==> config.mk <==
export PLATFORM = ihp-sg13g2
export DESIGN_NAME = eth_frame_deformer_flat
export DESIGN_NICKNAME = d
export VERILOG_FILES = /design/src/rtl/eth_frame_deformer_if.sv /design/src/rtl/eth_frame_deformer.sv /design/src/flat_wrapper.sv
export SDC_FILE = /design/constraint.sdc
export NUM_CORES = 1
export LEC_CHECK = 0
export BUFFER_PORTS_ARGS = -buffer_cell sg13g2_buf_2
export CORE_ASPECT_RATIO = 0.7
export CORE_MARGIN = 22
export CORE_UTILIZATION = 49
export CTS_BUF_LIST = sg13g2_buf_8
export DETAILED_ROUTE_END_ITERATION = 6
export GPL_ROUTABILITY_DRIVEN = 0
export PLACE_DENSITY_LB_ADDON = 0.05
export SYNTH_ARGS = -nofsm -noshare
export SYNTH_HDL_FRONTEND = slang
export SYNTH_SLANG_ARGS = --single-unit
==> constraint.sdc <==
create_clock -name ACLK -period 3.1 [get_ports ACLK]
set_input_delay 0.31 -clock ACLK [delete_from_list [all_inputs] [get_ports ACLK]]
set_output_delay 0.31 -clock ACLK [all_outputs]
set_load 0.005 [all_outputs]
==> src/rtl/eth_frame_deformer_if.sv <==
// AXI-Stream bundle shared by the RX input and the payload output of the deformer.
// Only the master side carries tuser (the length-error flag).
interface eth_frame_deformer_if #(
  parameter int DATA_WIDTH = 64
);
  localparam int KEEP_WIDTH = DATA_WIDTH / 8;

  logic [DATA_WIDTH-1:0] tdata;
  logic [KEEP_WIDTH-1:0] tkeep;
  logic                  tvalid;
  logic                  tlast;
  logic                  tready;
  logic                  tuser;

  modport master (output tdata, output tkeep, output tvalid, output tlast, output tuser,
                  input  tready);
  modport slave  (input  tdata, input  tkeep, input  tvalid, input  tlast,
                  output tready);
endinterface

==> src/rtl/eth_frame_deformer.sv <==
// Strips the 16-byte link header from 64-bit RX frames, validates it against the
// configured addresses, forwards the payload and keeps saturating status counters.
module eth_frame_deformer #(
  parameter int DATA_WIDTH       = 64,
  parameter bit ACCEPT_BROADCAST = 1'b1,
  parameter int CNT_WIDTH        = 16
) (
  input  logic                 ACLK,
  input  logic                 ARESET,
  eth_frame_deformer_if.slave  S_AXIS,
  eth_frame_deformer_if.master M_AXIS,
  input  logic [47:0]          Local_Address,
  input  logic [15:0]          Link_Type,
  input  logic [15:0]          SyncWord,
  input  logic [13:0]          Packet_Size,
  output logic [CNT_WIDTH-1:0] Frames_Ok,
  output logic [CNT_WIDTH-1:0] Frames_Dropped,
  output logic [CNT_WIDTH-1:0] Len_Errors,
  output logic [1:0]           DeformState
);

  typedef enum logic [1:0] {
    ST_HDR0    = 2'd0,
    ST_HDR1    = 2'd1,
    ST_PAYLOAD = 2'd2,
    ST_DROP    = 2'd3
  } state_t;

  state_t                state_q, state_d;
  logic                  dest_ok_q, dest_ok_d;
  logic [14:0]           byte_cnt_q, byte_cnt_d;
  logic [DATA_WIDTH-1:0] m_data_q, m_data_d;
  logic [7:0]            m_keep_q, m_keep_d;
  logic                  m_valid_q, m_valid_d;
  logic                  m_last_q, m_last_d;
  logic                  m_user_q, m_user_d;
  logic [CNT_WIDTH-1:0]  cnt_ok_q, cnt_ok_d;
  logic [CNT_WIDTH-1:0]  cnt_drop_q, cnt_drop_d;
  logic [CNT_WIDTH-1:0]  cnt_len_q, cnt_len_d;

  logic                  s_ready_s;
  logic                  s_hs_s;
  logic [47:0]           rx_dest_s;
  logic [15:0]           rx_link_s;
  logic [15:0]           rx_sync_s;
  logic                  dest_match_s;
  logic                  keep_full_s;
  logic                  hdr_ok_s;
  logic [3:0]            beat_bytes_s;
  logic [14:0]           len_sum_s;
  logic                  len_err_s;

  function automatic logic [3:0] popcount8(input logic [7:0] k);
    logic [3:0] c;
    c = 4'd0;
    for (int i = 0; i < 8; i++) begin
      c = c + {3'd0, k[i]};
    end
    return c;
  endfunction

  function automatic logic [14:0] sat_add15(input logic [14:0] base, input logic [3:0] inc);
    logic [15:0] sum;
    sum = {1'b0, base} + {12'd0, inc};
    return sum[15] ? 15'h7FFF : sum[14:0];
  endfunction

  function automatic logic [CNT_WIDTH-1:0] sat_inc(input logic [CNT_WIDTH-1:0] c);
    return (&c) ? c : c + {{(CNT_WIDTH-1){1'b0}}, 1'b1};
  endfunction

  // Header field extraction: first byte on the wire is the most significant.
  always_comb begin
    rx_dest_s    = {S_AXIS.tdata[7:0],   S_AXIS.tdata[15:8],  S_AXIS.tdata[23:16],
                    S_AXIS.tdata[31:24], S_AXIS.tdata[39:32], S_AXIS.tdata[47:40]};
    rx_link_s    = {S_AXIS.tdata[39:32], S_AXIS.tdata[47:40]};
    rx_sync_s    = {S_AXIS.tdata[55:48], S_AXIS.tdata[63:56]};
    keep_full_s  = (S_AXIS.tkeep == 8'hFF);
    dest_match_s = (rx_dest_s == Local_Address) ||
                   (ACCEPT_BROADCAST && (rx_dest_s == 48'hFFFF_FFFF_FFFF));
    hdr_ok_s     = dest_ok_q && keep_full_s &&
                   (rx_link_s == Link_Type) && (rx_sync_s == SyncWord);
    beat_bytes_s = popcount8(S_AXIS.tkeep);
    len_sum_s    = sat_add15(byte_cnt_q, beat_bytes_s);
    len_err_s    = (len_sum_s != {1'b0, Packet_Size});
  end

  // Next-state, output register and counter update logic.
  always_comb begin
    state_d    = state_q;
    dest_ok_d  = dest_ok_q;
    byte_cnt_d = byte_cnt_q;
    m_data_d   = m_data_q;
    m_keep_d   = m_keep_q;
    m_valid_d  = m_valid_q;
    m_last_d   = m_last_q;
    m_user_d   = m_user_q;
    cnt_ok_d   = cnt_ok_q;
    cnt_drop_d = cnt_drop_q;
    cnt_len_d  = cnt_len_q;

    // Header and drop states never back-pressure, even with the output register full.
    if (ARESET) begin
      s_ready_s = 1'b0;
    end else if (state_q == ST_PAYLOAD) begin
      s_ready_s = !m_valid_q || M_AXIS.tready;
    end else begin
      s_ready_s = 1'b1;
    end
    s_hs_s = S_AXIS.tvalid && s_ready_s;

    if (m_valid_q && M_AXIS.tready) begin
      m_valid_d = 1'b0;
    end else begin
      m_valid_d = m_valid_q;
    end

    case (state_q)
      ST_HDR0: begin
        if (s_hs_s) begin
          dest_ok_d = dest_match_s && keep_full_s;
          if (S_AXIS.tlast) begin
            cnt_drop_d = sat_inc(cnt_drop_q);
          end else begin
            state_d = ST_HDR1;
          end
        end else begin
          state_d = ST_HDR0;
        end
      end
      ST_HDR1: begin
        if (s_hs_s) begin
          if (S_AXIS.tlast) begin
            cnt_drop_d = sat_inc(cnt_drop_q);
            state_d    = ST_HDR0;
          end else if (hdr_ok_s) begin
            byte_cnt_d = 15'd0;
            state_d    = ST_PAYLOAD;
          end else begin
            state_d = ST_DROP;
          end
        end else begin
          state_d = ST_HDR1;
        end
      end
      ST_PAYLOAD: begin
        if (s_hs_s) begin
          m_data_d   = S_AXIS.tdata;
          m_keep_d   = S_AXIS.tkeep;
          m_last_d   = S_AXIS.tlast;
          m_valid_d  = 1'b1;
          byte_cnt_d = len_sum_s;
          if (S_AXIS.tlast) begin
            m_user_d = len_err_s;
            cnt_ok_d = sat_inc(cnt_ok_q);
            if (len_err_s) begin
              cnt_len_d = sat_inc(cnt_len_q);
            end else begin
              cnt_len_d = cnt_len_q;
            end
            state_d = ST_HDR0;
          end else begin
            m_user_d = 1'b0;
          end
        end else begin
          state_d = ST_PAYLOAD;
        end
      end
      ST_DROP: begin
        if (s_hs_s && S_AXIS.tlast) begin
          cnt_drop_d = sat_inc(cnt_drop_q);
          state_d    = ST_HDR0;
        end else begin
          state_d = ST_DROP;
        end
      end
      default: begin
        state_d = ST_HDR0;
      end
    endcase
  end

  // State, output register and counter flops with synchronous reset.
  always_ff @(posedge ACLK) begin
    if (ARESET) begin
      state_q    <= ST_HDR0;
      dest_ok_q  <= 1'b0;
      byte_cnt_q <= 15'd0;
      m_data_q   <= {DATA_WIDTH{1'b0}};
      m_keep_q   <= 8'h00;
      m_valid_q  <= 1'b0;
      m_last_q   <= 1'b0;
      m_user_q   <= 1'b0;
      cnt_ok_q   <= {CNT_WIDTH{1'b0}};
      cnt_drop_q <= {CNT_WIDTH{1'b0}};
      cnt_len_q  <= {CNT_WIDTH{1'b0}};
    end else begin
      state_q    <= state_d;
      dest_ok_q  <= dest_ok_d;
      byte_cnt_q <= byte_cnt_d;
      m_data_q   <= m_data_d;
      m_keep_q   <= m_keep_d;
      m_valid_q  <= m_valid_d;
      m_last_q   <= m_last_d;
      m_user_q   <= m_user_d;
      cnt_ok_q   <= cnt_ok_d;
      cnt_drop_q <= cnt_drop_d;
      cnt_len_q  <= cnt_len_d;
    end
  end

  assign S_AXIS.tready  = s_ready_s;
  assign M_AXIS.tdata   = m_data_q;
  assign M_AXIS.tkeep   = m_keep_q;
  assign M_AXIS.tvalid  = m_valid_q;
  assign M_AXIS.tlast   = m_last_q;
  assign M_AXIS.tuser   = m_user_q;
  assign Frames_Ok      = cnt_ok_q;
  assign Frames_Dropped = cnt_drop_q;
  assign Len_Errors     = cnt_len_q;
  assign DeformState    = state_q;

endmodule

==> src/flat_wrapper.sv <==
// flat-port wrapper written by rule: the top's interface ports become plain ports
module eth_frame_deformer_flat 
#(
  parameter int DATA_WIDTH       = 64,
  parameter bit ACCEPT_BROADCAST = 1'b1,
  parameter int CNT_WIDTH        = 16
)
  (ACLK, ARESET, Local_Address, Link_Type, SyncWord, Packet_Size, Frames_Ok, Frames_Dropped, Len_Errors, DeformState, S_AXIS_tdata, S_AXIS_tkeep, S_AXIS_tvalid, S_AXIS_tlast, S_AXIS_tready, M_AXIS_tdata, M_AXIS_tkeep, M_AXIS_tvalid, M_AXIS_tlast, M_AXIS_tuser, M_AXIS_tready);
  eth_frame_deformer_if #(.DATA_WIDTH(DATA_WIDTH)) S_AXIS_i ();
  eth_frame_deformer_if #(.DATA_WIDTH(DATA_WIDTH)) M_AXIS_i ();
  input  logic ACLK;
  input  logic ARESET;
  input  logic [47:0] Local_Address;
  input  logic [15:0] Link_Type;
  input  logic [15:0] SyncWord;
  input  logic [13:0] Packet_Size;
  output logic [CNT_WIDTH-1:0] Frames_Ok;
  output logic [CNT_WIDTH-1:0] Frames_Dropped;
  output logic [CNT_WIDTH-1:0] Len_Errors;
  output logic [1:0] DeformState;
  input wire logic [$bits(S_AXIS_i.tdata)-1:0] S_AXIS_tdata;
  input wire logic [$bits(S_AXIS_i.tkeep)-1:0] S_AXIS_tkeep;
  input wire logic [$bits(S_AXIS_i.tvalid)-1:0] S_AXIS_tvalid;
  input wire logic [$bits(S_AXIS_i.tlast)-1:0] S_AXIS_tlast;
  output wire logic [$bits(S_AXIS_i.tready)-1:0] S_AXIS_tready;
  output wire logic [$bits(M_AXIS_i.tdata)-1:0] M_AXIS_tdata;
  output wire logic [$bits(M_AXIS_i.tkeep)-1:0] M_AXIS_tkeep;
  output wire logic [$bits(M_AXIS_i.tvalid)-1:0] M_AXIS_tvalid;
  output wire logic [$bits(M_AXIS_i.tlast)-1:0] M_AXIS_tlast;
  output wire logic [$bits(M_AXIS_i.tuser)-1:0] M_AXIS_tuser;
  input wire logic [$bits(M_AXIS_i.tready)-1:0] M_AXIS_tready;
  assign S_AXIS_i.tdata = S_AXIS_tdata;
  assign S_AXIS_i.tkeep = S_AXIS_tkeep;
  assign S_AXIS_i.tvalid = S_AXIS_tvalid;
  assign S_AXIS_i.tlast = S_AXIS_tlast;
  assign S_AXIS_tready = S_AXIS_i.tready;
  assign M_AXIS_tdata = M_AXIS_i.tdata;
  assign M_AXIS_tkeep = M_AXIS_i.tkeep;
  assign M_AXIS_tvalid = M_AXIS_i.tvalid;
  assign M_AXIS_tlast = M_AXIS_i.tlast;
  assign M_AXIS_tuser = M_AXIS_i.tuser;
  assign M_AXIS_i.tready = M_AXIS_tready;
  eth_frame_deformer #(.DATA_WIDTH(DATA_WIDTH), .ACCEPT_BROADCAST(ACCEPT_BROADCAST), .CNT_WIDTH(CNT_WIDTH)) u_core (.ACLK(ACLK), .ARESET(ARESET), .S_AXIS(S_AXIS_i), .M_AXIS(M_AXIS_i), .Local_Address(Local_Address), .Link_Type(Link_Type), .SyncWord(SyncWord), .Packet_Size(Packet_Size), .Frames_Ok(Frames_Ok), .Frames_Dropped(Frames_Dropped), .Len_Errors(Len_Errors), .DeformState(DeformState));
endmodule
==> metrics.txt, run 1 <==
Yosys reg bits=141; GR Util Metal3=18.2%; Metal2 Use GR=26.9%; num ports=297; share of cells above drive strength 1=22.1%; Clk pwr share=38.7%; switch share=18.0%; Worst-path clk slew=0.02 ns; outcome=finished, violations left; max-fanout violation count=1; Post-DRT Antenna Nets=0; Unique masters post-synth=34; period utilisation layout=94.4%; crit-path max cell delay=0.21 ns; actual slew at the worst max-slew pin=0.331 ns; port buffer count=296; Starting Density=50.5%; DR WL/cell=27.5 microns; final worst slack=0.175 ns; Congestion Overflow GR=0; die width=260 microns; pin count of the biggest net entering global routing=17; Starting DRT DRC Count=487; num rows=39; Core ar.=31800 sq um; min cycle time layout=2.93 ns; worst-case reg-to-reg path depth=15; die area=50900 sq um; worst-path cell chain=buf_2, buf_1, nand2_1, and2_1, o21ai_1, o21ai_1, a221oi_1, o21ai_1, o21ai_1, nand3_1, buf_1, nor3_1, mux2_1, a221oi_1, nand4_1, buf_4, buf_2, o21ai_1, mux2_1; die height=196 microns; final hold violation count=0; Metal4 Use GR=0.230%; grt peak-use layer=Metal2; fillers=1674; Yosys Warn Count=1; WP data arrival=3.11 ns; Well Taps=0; Place WS=-0.109 ns; Crit-path slowest cell=a221oi_1; Max FO, Critical Path=8; Root Driver=buf_8; cell count after synthesis=1084; largest buffer count on any clock path=3; htree depth=5; CTS-repair resized insts=0; Max-cap violations=0; TritonRoute pass-1 iters=5; Top FF cell, synth=dfrbpq_1; critical path start-end classification=input pin to flip-flop; CTS Sinks=141; Pint=0.00380 W; Slew headroom=86.8%; hpwl dp=36200 microns; final-report setup violation count=0; sequential-to-total area share from yosys stat=43.0%; commonest non-fill, non-tap cell in the layout=buf_2; first-pass GRT wire length=65500 microns; routed via count=8821; Antenna Cells=0; vias per std cell=5.53; violated checks=max-fanout violations; drc violations=0; Max VDD drop=3.41 mV; area occupied by multi-input gates=8170 sq um; mapped cell area=16100 sq um; Critical Path Sink Type=flip-flop; P_leak=786 nW; Setup TNS=0 ns; Setup Fix Bufs, Post-CTS=0; share of total power in combinational logic=7.8%; most frequent cells in the layout=299 x buf_2, 188 x nand2_1, 141 x dfrbpq_1, 141 x tiehi, 110 x a21oi_1; CP dominant cell by count=o21ai_1; P&R area growth vs syn=30.1%; cts hold-fix bufs=0; fin nets=1754; initial antenna violation count=0; WHS Path Cells=3; NetSw=0.000833 W; final WL=43900 microns; vias in the first global route=9337; power per cell area=221 nW/um^2; Worst-Skew Late Latency=0.30 ns; Global Route Usage Sum=11.1%; total CTS buffers=49; HP Class=input pin to flip-flop; fmax=0.342 GHz; crit start category=input pin; syn_area_per_cell=14.8 sq um; CTS tree=done; number of max-slew violations in the final report=0; CP Data Required Time=3.29 ns; sequential share of power=53.5%; Register Area=6910 sq um; Clock Skew=0.00653 ns
==> power groups by stage <==
stage	Combinational [W]	Sequential, W	Clock [W]
after detailed placement	0.000350	0.00250	0
after global placement	0.000346	0.00250	0
after global routing	0.000393	0.00248	0.00190
after CTS	0.000351	0.00248	0.00181
final	0.000361	0.00248	0.00179
after floorplan	0.000201	0.00250	0
==> Yosys cell counts, types with 4 or more instances <==
cell	count	area, sq um
and2_1	17	154
xor2_1	44	639
nor3_1	30	272
dfrbpq_1	141	6910
a22oi_1	5	54.2
or2_1	9	81.6
nand3_1	36	327
buf_8	5	118
nand2_1	188	1360
a221oi_1	11	160
and3_1	11	140
nand4_1	42	457
nand2b_1	9	81.6
a21oi_1	110	998
o21ai_1	56	508
buf_2	6	54.4
a21o_1	5	63.5
nor2b_1	9	81.6
and4_1	6	87.1
mux2_1	23	417
buf_4	4	58.1
xnor2_1	83	1200
buf_1	60	435
nor4_1	25	272
inv_1	43	234
nor2_1	94	682
==> flip-flops by register name, indices dropped and copies added, names as in the netlist <==
name	flops
u_core.M_AXIS.tkeep	8
u_core.dest_ok_q	1
u_core.M_AXIS.tuser	1
u_core.byte_cnt_q	15
u_core.M_AXIS.tlast	1
u_core.Len_Errors	16
u_core.M_AXIS.tvalid	1
u_core.DeformState	2
u_core.M_AXIS.tdata	64
u_core.Frames_Dropped	16
u_core.Frames_Ok	16
==> area by class of cell <==
cell class / count / area share, %
clock inverter: 13 / 0.338
clock buffer: 49 / 5.53
tie: 141 / 4.89
multi-input combinational: 822 / 39.1
sequential: 141 / 33.0
timing repair buffer: 385 / 16.0
inverter: 43 / 1.12
==> logic make-up after synthesis <==
| group | synth area share, % |
|---|---|
| other cells | 0.0451 |
| mux | 2.60 |
| compound gates | 11.2 |
| buf+inv | 6.16 |
| xor+xnor | 11.5 |
| flops | 43.0 |
| simple gates | 25.6 |
==> routing by layer <==
metal   wire (microns)  part of all wire [%]
Metal5               7                 0.016
Metal4            1130                   2.6
Metal3           19700                    45
Metal2           23000                    53
==> worst max-delay path, delay by kind of cell <==
| family | cells | cell delay, ns |
|---|---|---|
| AOI/OAI and AO/OA | 7 | 1.15 |
| and+or+nand+nor | 5 | 0.66 |
| buffers and inverters | 5 | 0.63 |
| muxes | 2 | 0.37 |
==> through the flow <==
step	area [sq um]	power (W)	util, %	instances	hold slack, ns
after floorplan	17100	0.00270	-	1224	0.279
after global placement	19700	0.00284	61.7	1528	0.286
after detailed placement	19700	0.00285	61.7	1528	0.290
after CTS	20900	0.00464	65.6	1590	0.170
after global routing	20900	0.00477	65.7	1594	0.176
final	20900	0.00463	65.7	1594	0.193
==> path summary, 6_finish.rpt <==
| check | start | to | slack, ns |
|---|---|---|---|
| worst max-delay path | S_AXIS_tkeep[7] | u_core.Len_Errors[11]$_SDFFE_PP0P_ | 0.17 |
| worst min-delay path | S_AXIS_tdata[62] | u_core.M_AXIS.tdata[62]$_SDFFE_PP0P_ | 0.19 |
| worst max register to register | u_core.byte_cnt_q[0]$_SDFFE_PP0P_ | u_core.Len_Errors[11]$_SDFFE_PP0P_ | 0.53 |
| worst min register to register | u_core.M_AXIS.tdata[2]$_SDFFE_PP0P_ | u_core.M_AXIS.tdata[2]$_SDFFE_PP0P_ | 0.30 |
Power figures use the tool's default switching activity.
==> inputs of run 2 (changes only) <==
CAP_MARGIN = 5   (was unset)
REMOVE_ABC_BUFFERS = 1   (was unset)
==> run 2 against run 1 <==
The flow still finishes with violations (max-fanout violations). Utilization down 0.086 points. Critical path depth down 1. Flip-flop and latch count unchanged. Die area unchanged. Maximum frequency up 2.1%. Sequential power about the same. Total power down 0.41%. Largest cell class unchanged.
==> metrics.txt, run 2 (synthesis gave the netlist of run 1 again) <==
Area after DPL=19700 sq um; CP Data Required Time=3.28 ns; max-fanout violation count=1; CP dominant cell by count=o21ai_1; Well Taps=0; initial antenna violation count=0; htree depth=5; max FFs per register=64; Pint=0.00380 W; CTS tree=done; final WL=43300 microns; CP top delay family=compound AO/OA/AOI/OAI gates; reg-to-reg setup timing slack=0.54 ns; FF-to-FF Start=u_core.byte_cnt_q[0]$_SDFFE_PP0P_; actual slew at the worst max-slew pin=0.382 ns; switch share=17.7%; crit start category=input pin; Metal4 Use GR=0.272%; most frequent cells in the layout=300 x buf_2, 188 x nand2_1, 141 x dfrbpq_1, 141 x tiehi, 110 x a21oi_1; fmax=0.349 GHz; post-route cell area=20900 sq um; vias in the first global route=9279; Clock Skew=0.00701 ns; sequential share of power=53.7%; worst-case reg-to-reg path depth=14; period utilisation layout=92.4%; grt peak-use layer=Metal2; power per cell area=221 nW/um^2; worst-path cell chain=buf_2, xnor2_1, xnor2_1, buf_1, xnor2_1, o21ai_1, a221oi_1, o21ai_1, o21ai_1, and3_1, buf_2, nand4_1, xor2_1, a22oi_1, o21ai_1, buf_1, o21ai_1, mux2_1; total CTS buffers=49; P_leak=774 nW; HP Class=input pin to flip-flop; DR WL/cell=27.2 microns; fillers=1738; hpwl dp=36200 microns; port buffer count=296; worst setup path end=u_core.Len_Errors[9]$_SDFFE_PP0P_; TritonRoute pass-1 iters=4; fin nets=1752; area occupied by multi-input gates=8170 sq um; Worst-Skew Late Latency=0.30 ns; Critical Path Sink Type=flip-flop; Starting DRT DRC Count=422; share of cells above drive strength 1=22.1%; FF-to-FF End=u_core.Len_Errors[9]$_SDFFE_PP0P_; Core ar.=31800 sq um; die width=260 microns; die height=196 microns; Max VDD drop=5.78 mV; Tot Pwr=0.00461 W; pin count of the biggest net entering global routing=17; share of total power in combinational logic=7.8%; min cycle time layout=2.86 ns; vias per std cell=5.55; CP Depth=18; Starting Density=50.5%; die area=50900 sq um; Congestion Overflow GR=0; Buf/Inv on CP=4; CTS Sinks=141; routed via count=8831; Root Driver=buf_8; Antenna Cells=0; Register Area=6910 sq um; Post-DRT Antenna Nets=0; violated checks=max-fanout violations; first-pass GRT wire length=65200 microns; drc violations=0; GR Util Metal3=18.2%; number of max-slew violations in the final report=0; NetSw=0.000815 W; P&R area growth vs syn=29.9%; Global Route Usage Sum=11.1%; Clk pwr share=38.5%; Metal2 Use GR=26.9%; WHS Path Cells=3; num ports=297; unrepaired setup endpoints after global routing=false; Max FO, Critical Path=8; num rows=39; outcome=finished, violations left; critical path start-end classification=input pin to flip-flop; largest buffer count on any clock path=3; WP data arrival=3.04 ns; final hold violation count=0; CP startpoint=S_AXIS_tkeep[7]; commonest non-fill, non-tap cell in the layout=buf_2; Worst-path clk slew=0.03 ns; Max-cap violations=0; Crit-path slowest cell=and3_1; crit-path max cell delay=0.27 ns; Slew headroom=84.8%; final-report setup violation count=0
## run 2: per-stage QoR
stage / TNS [ns] / instances / hold WS, ns / util (%) / setup WS, ns
after floorplan: -8.16 / 1147 / 0.272 / - / -0.499
after global placement: 0 / 1529 / 0.286 / 61.7 / 0.0269
after detailed placement: -0.569 / 1529 / 0.289 / 61.7 / -0.0524
after CTS: 0 / 1591 / 0.169 / 65.6 / 0.263
after global routing: 0 / 1592 / 0.171 / 65.6 / 0.0387
final: 0 / 1592 / 0.192 / 65.6 / 0.235
## run 2: power by group through the flow
stage	logic, W	registers, W	clock network (W)
after floorplan	0.000162	0.00250	0
after global placement	0.000349	0.00250	0
after detailed placement	0.000352	0.00250	0
after CTS	0.000353	0.00248	0.00179
after global routing	0.000393	0.00248	0.00188
final	0.000360	0.00248	0.00177
## run 2: metal layers
layer / routed length [microns] / part of all wire, % / up-vias
Metal5: 43 / 0.099 / -
Metal4: 1110 / 2.6 / 3
Metal3: 19500 / 45 / 202
Metal2: 22700 / 52 / 3993
Metal1: - / - / 4633
## run 2: worst min-delay path by stage
stage	from	to	slack [ns]
finish	S_AXIS_tdata[50]	u_core.M_AXIS.tdata[50]$_SDFFE_PP0P_	0.19
global route	S_AXIS_tdata[53]	u_core.M_AXIS.tdata[53]$_SDFFE_PP0P_	0.17
CTS	S_AXIS_tdata[50]	u_core.M_AXIS.tdata[50]$_SDFFE_PP0P_	0.17
detailed placement	u_core.M_AXIS.tdata[22]$_SDFFE_PP0P_	u_core.M_AXIS.tdata[22]$_SDFFE_PP0P_	0.29
global placement	u_core.M_AXIS.tdata[52]$_SDFFE_PP0P_	u_core.M_AXIS.tdata[52]$_SDFFE_PP0P_	0.29
floorplan	u_core.dest_ok_q$_SDFFE_PP0P_	u_core.dest_ok_q$_SDFFE_PP0P_	0.27
## run 2: final cells by class
type,count,area share (%)
Timing Repair Buffer,383,15.9
Clock buffer,49,5.53
Inverter,43,1.12
Clock inverter,13,0.339
Tie cell,141,4.90
Multi-Input combinational cell,822,39.1
Sequential cell,141,33.1
## run 2: tightest hold or removal path: stages
cell	delay (ns)
buf_2	0.06
nand2_1	0.03
a21oi_1	0.05
## run 2: what timing repair did
action,CTS,global route
endpoints found under the hold margin,0,0
endpoints found under the setup margin,0,3
setup buffers,0,1
gates resized for setup,0,1
hold buffers,0,0
==> inputs of run 3 (changes only) <==
CORE_UTILIZATION = 40   (was 49)
==> run 3 against run 2 <==
The flow still finishes with violations (max-fanout violations). Sequential power about the same. Final cell count up 1.6%. First-iteration DRC count down 5.5%. Total power up 0.75%. Clock-buffer cell count unchanged. Worst setup slack worse by 0.062 ns. Clock power up 2%. Wire length up 1.7%. Utilization down 13 points. Combinational power about the same. Critical endpoint is now u_core.byte_cnt_q[5]$_SDFFE_PP0P_. Sequential share of layout area down 0.36 points. Critical path depth up 11.
==> metrics.txt, run 3 (synthesis gave the netlist of run 1 again) <==
Post-DRT Antenna Nets=0; total CTS buffers=49; Pint=0.00380 W; Well Taps=0; CP top delay family=buffers and inverters; Critical Path Sink Type=flip-flop; violated checks=max-fanout violations; worst-case reg-to-reg path depth=26; die height=212 microns; htree depth=5; pin count of the biggest net entering global routing=17; HP Class=input pin to flip-flop; drc violations=0; Congestion Overflow GR=0; crit-path max cell delay=0.21 ns; die area=60000 sq um; P_leak=1240 nW; Starting Density=40.4%; NetSw=0.000847 W; Antenna Cells=0; reg-to-reg setup timing slack=0.52 ns; largest buffer count on any clock path=3; switch share=18.2%; fillers=2446; share of cells above drive strength 1=22.2%; num ports=297; max FFs per register=64; most frequent cells in the layout=304 x buf_2, 188 x nand2_1, 141 x dfrbpq_1, 141 x tiehi, 110 x a21oi_1; final WL=44000 microns; Slew headroom=85.1%; die width=284 microns; CTS tree=done; Max FO, Critical Path=7; vias per std cell=5.37; outcome=finished, violations left; share of total power in combinational logic=7.8%; Max-cap violations=0; Max VDD drop=10.4 mV; WHS Endpoint=u_core.M_AXIS.tdata[52]$_SDFFE_PP0P_; crit start category=input pin; DR WL/cell=27.2 microns; final worst slack=0.173 ns; Core ar.=39800 sq um; P&R area growth vs syn=31.4%; fmax=0.342 GHz; initial antenna violation count=0; Buf/Inv on CP=18; Crit-path slowest cell=o21ai_1; Worst-Skew Late Latency=0.30 ns; actual slew at the worst max-slew pin=0.374 ns; WHS Path Cells=3; Starting DRT DRC Count=399; period utilisation layout=94.4%; Place WS=-0.105 ns; Root Driver=buf_8; num rows=44; cts hold-fix bufs=0; FF-to-FF End=u_core.byte_cnt_q[5]$_SDFFE_PP0P_; hpwl dp=36400 microns; final hold violation count=0; final cell count without fillers=1618; min cycle time layout=2.93 ns; Worst Min Path Start=S_AXIS_tdata[52]; TritonRoute pass-1 iters=4; fin nets=1778; first-pass GRT wire length=65900 microns; CTS Sinks=141; power per cell area=220 nW/um^2; CP dominant cell by count=buf_1; WP data arrival=3.09 ns; port buffer count=296; Global Route Usage Sum=9.57%; hold slack=0.192 ns; final-report setup violation count=0; number of max-slew violations in the final report=0; Clk pwr share=38.9%; FF-to-FF Start=u_core.byte_cnt_q[0]$_SDFFE_PP0P_; sequential share of power=53.3%; critical path start-end classification=input pin to flip-flop; vias in the first global route=9425; commonest non-fill, non-tap cell in the layout=buf_2; max-fanout violation count=1; Inst Count DP=1538; CP Data Required Time=3.26 ns; routed via count=8683; Clock Skew=0.00822 ns; Worst-path clk slew=0.03 ns
==> run 3: metrics by stage <==
step / total power, W / setup TNS (ns) / util (%) / cell area [sq um]
2_1_floorplan: 0.00266 / -8.16 / - / 16300
3_3_place_gp: 0.00285 / -0.129 / 49.6 / 19700
3_5_place_dp: 0.00285 / -1.24 / 49.6 / 19700
4_1_cts: 0.00467 / 0 / 52.6 / 21000
5_1_grt: 0.00480 / -0.114 / 53.0 / 21100
6_report: 0.00465 / 0 / 53.0 / 21100
==> run 3: layout make-up <==
class | count | area, sq um | share of cell area [%]
Sequential cell | 141 | 6910 | 32.7
Clock inverter | 13 | 70.8 | 0.335
Clock buffer | 49 | 1160 | 5.47
Timing Repair Buffer | 409 | 3540 | 16.8
Tie cell | 141 | 1020 | 4.85
Inverter | 43 | 234 | 1.11
Multi-Input combinational cell | 822 | 8180 | 38.7
==> run 3: worst max-delay path by stage <==
stage	to	start	slack, ns	cells past startpoint
2_1_floorplan	u_core.Len_Errors[0]$_SDFFE_PP0P_	S_AXIS_tkeep[0]	-0.50	14
3_3_place_gp	u_core.Len_Errors[11]$_SDFFE_PP0P_	S_AXIS_tkeep[7]	-0.02	21
3_5_place_dp	u_core.Len_Errors[13]$_SDFFE_PP0P_	S_AXIS_tkeep[7]	-0.11	21
4_1_cts	u_core.Len_Errors[8]$_SDFFE_PP0P_	S_AXIS_tkeep[7]	0.22	21
5_1_grt	u_core.Len_Errors[15]$_SDFFE_PP0P_	S_AXIS_tkeep[7]	-0.03	22
6_report	u_core.byte_cnt_q[5]$_SDFFE_PP0P_	S_AXIS_tkeep[7]	0.17	29
==> run 3: power by group through the flow <==
stage | Combinational, W | Clock (W) | Sequential [W]
after floorplan | 0.000162 | 0 | 0.00250
after global placement | 0.000351 | 0 | 0.00250
after detailed placement | 0.000354 | 0 | 0.00250
after CTS | 0.000357 | 0.00183 | 0.00248
after global routing | 0.000399 | 0.00192 | 0.00248
final | 0.000362 | 0.00181 | 0.00248
==> run 3: tightest hold or removal path: cells and delay by family <==
kind / cells / cell delay, ns
buffers and inverters: 1 / 0.07
AO/OA/AOI/OAI: 1 / 0.05
AND/OR/NAND/NOR: 1 / 0.03
==> run 3: routing by layer <==
| layer | GRT usage, % | wire [microns] |
|---|---|---|
| Metal3 | 16.1 | 20200 |
| Metal2 | 22.8 | 23200 |
| Metal5 | 0 | 6 |
| Metal4 | 0 | 664 |
==> run 3: timing repair <==
| item | CTS | global route |
|---|---|---|
| setup buffers | 0 | 18 |
| gates resized for setup | 0 | 4 |
| setup endpoints to repair | 0 | 15 |
| hold endpoints to repair | 0 | 0 |
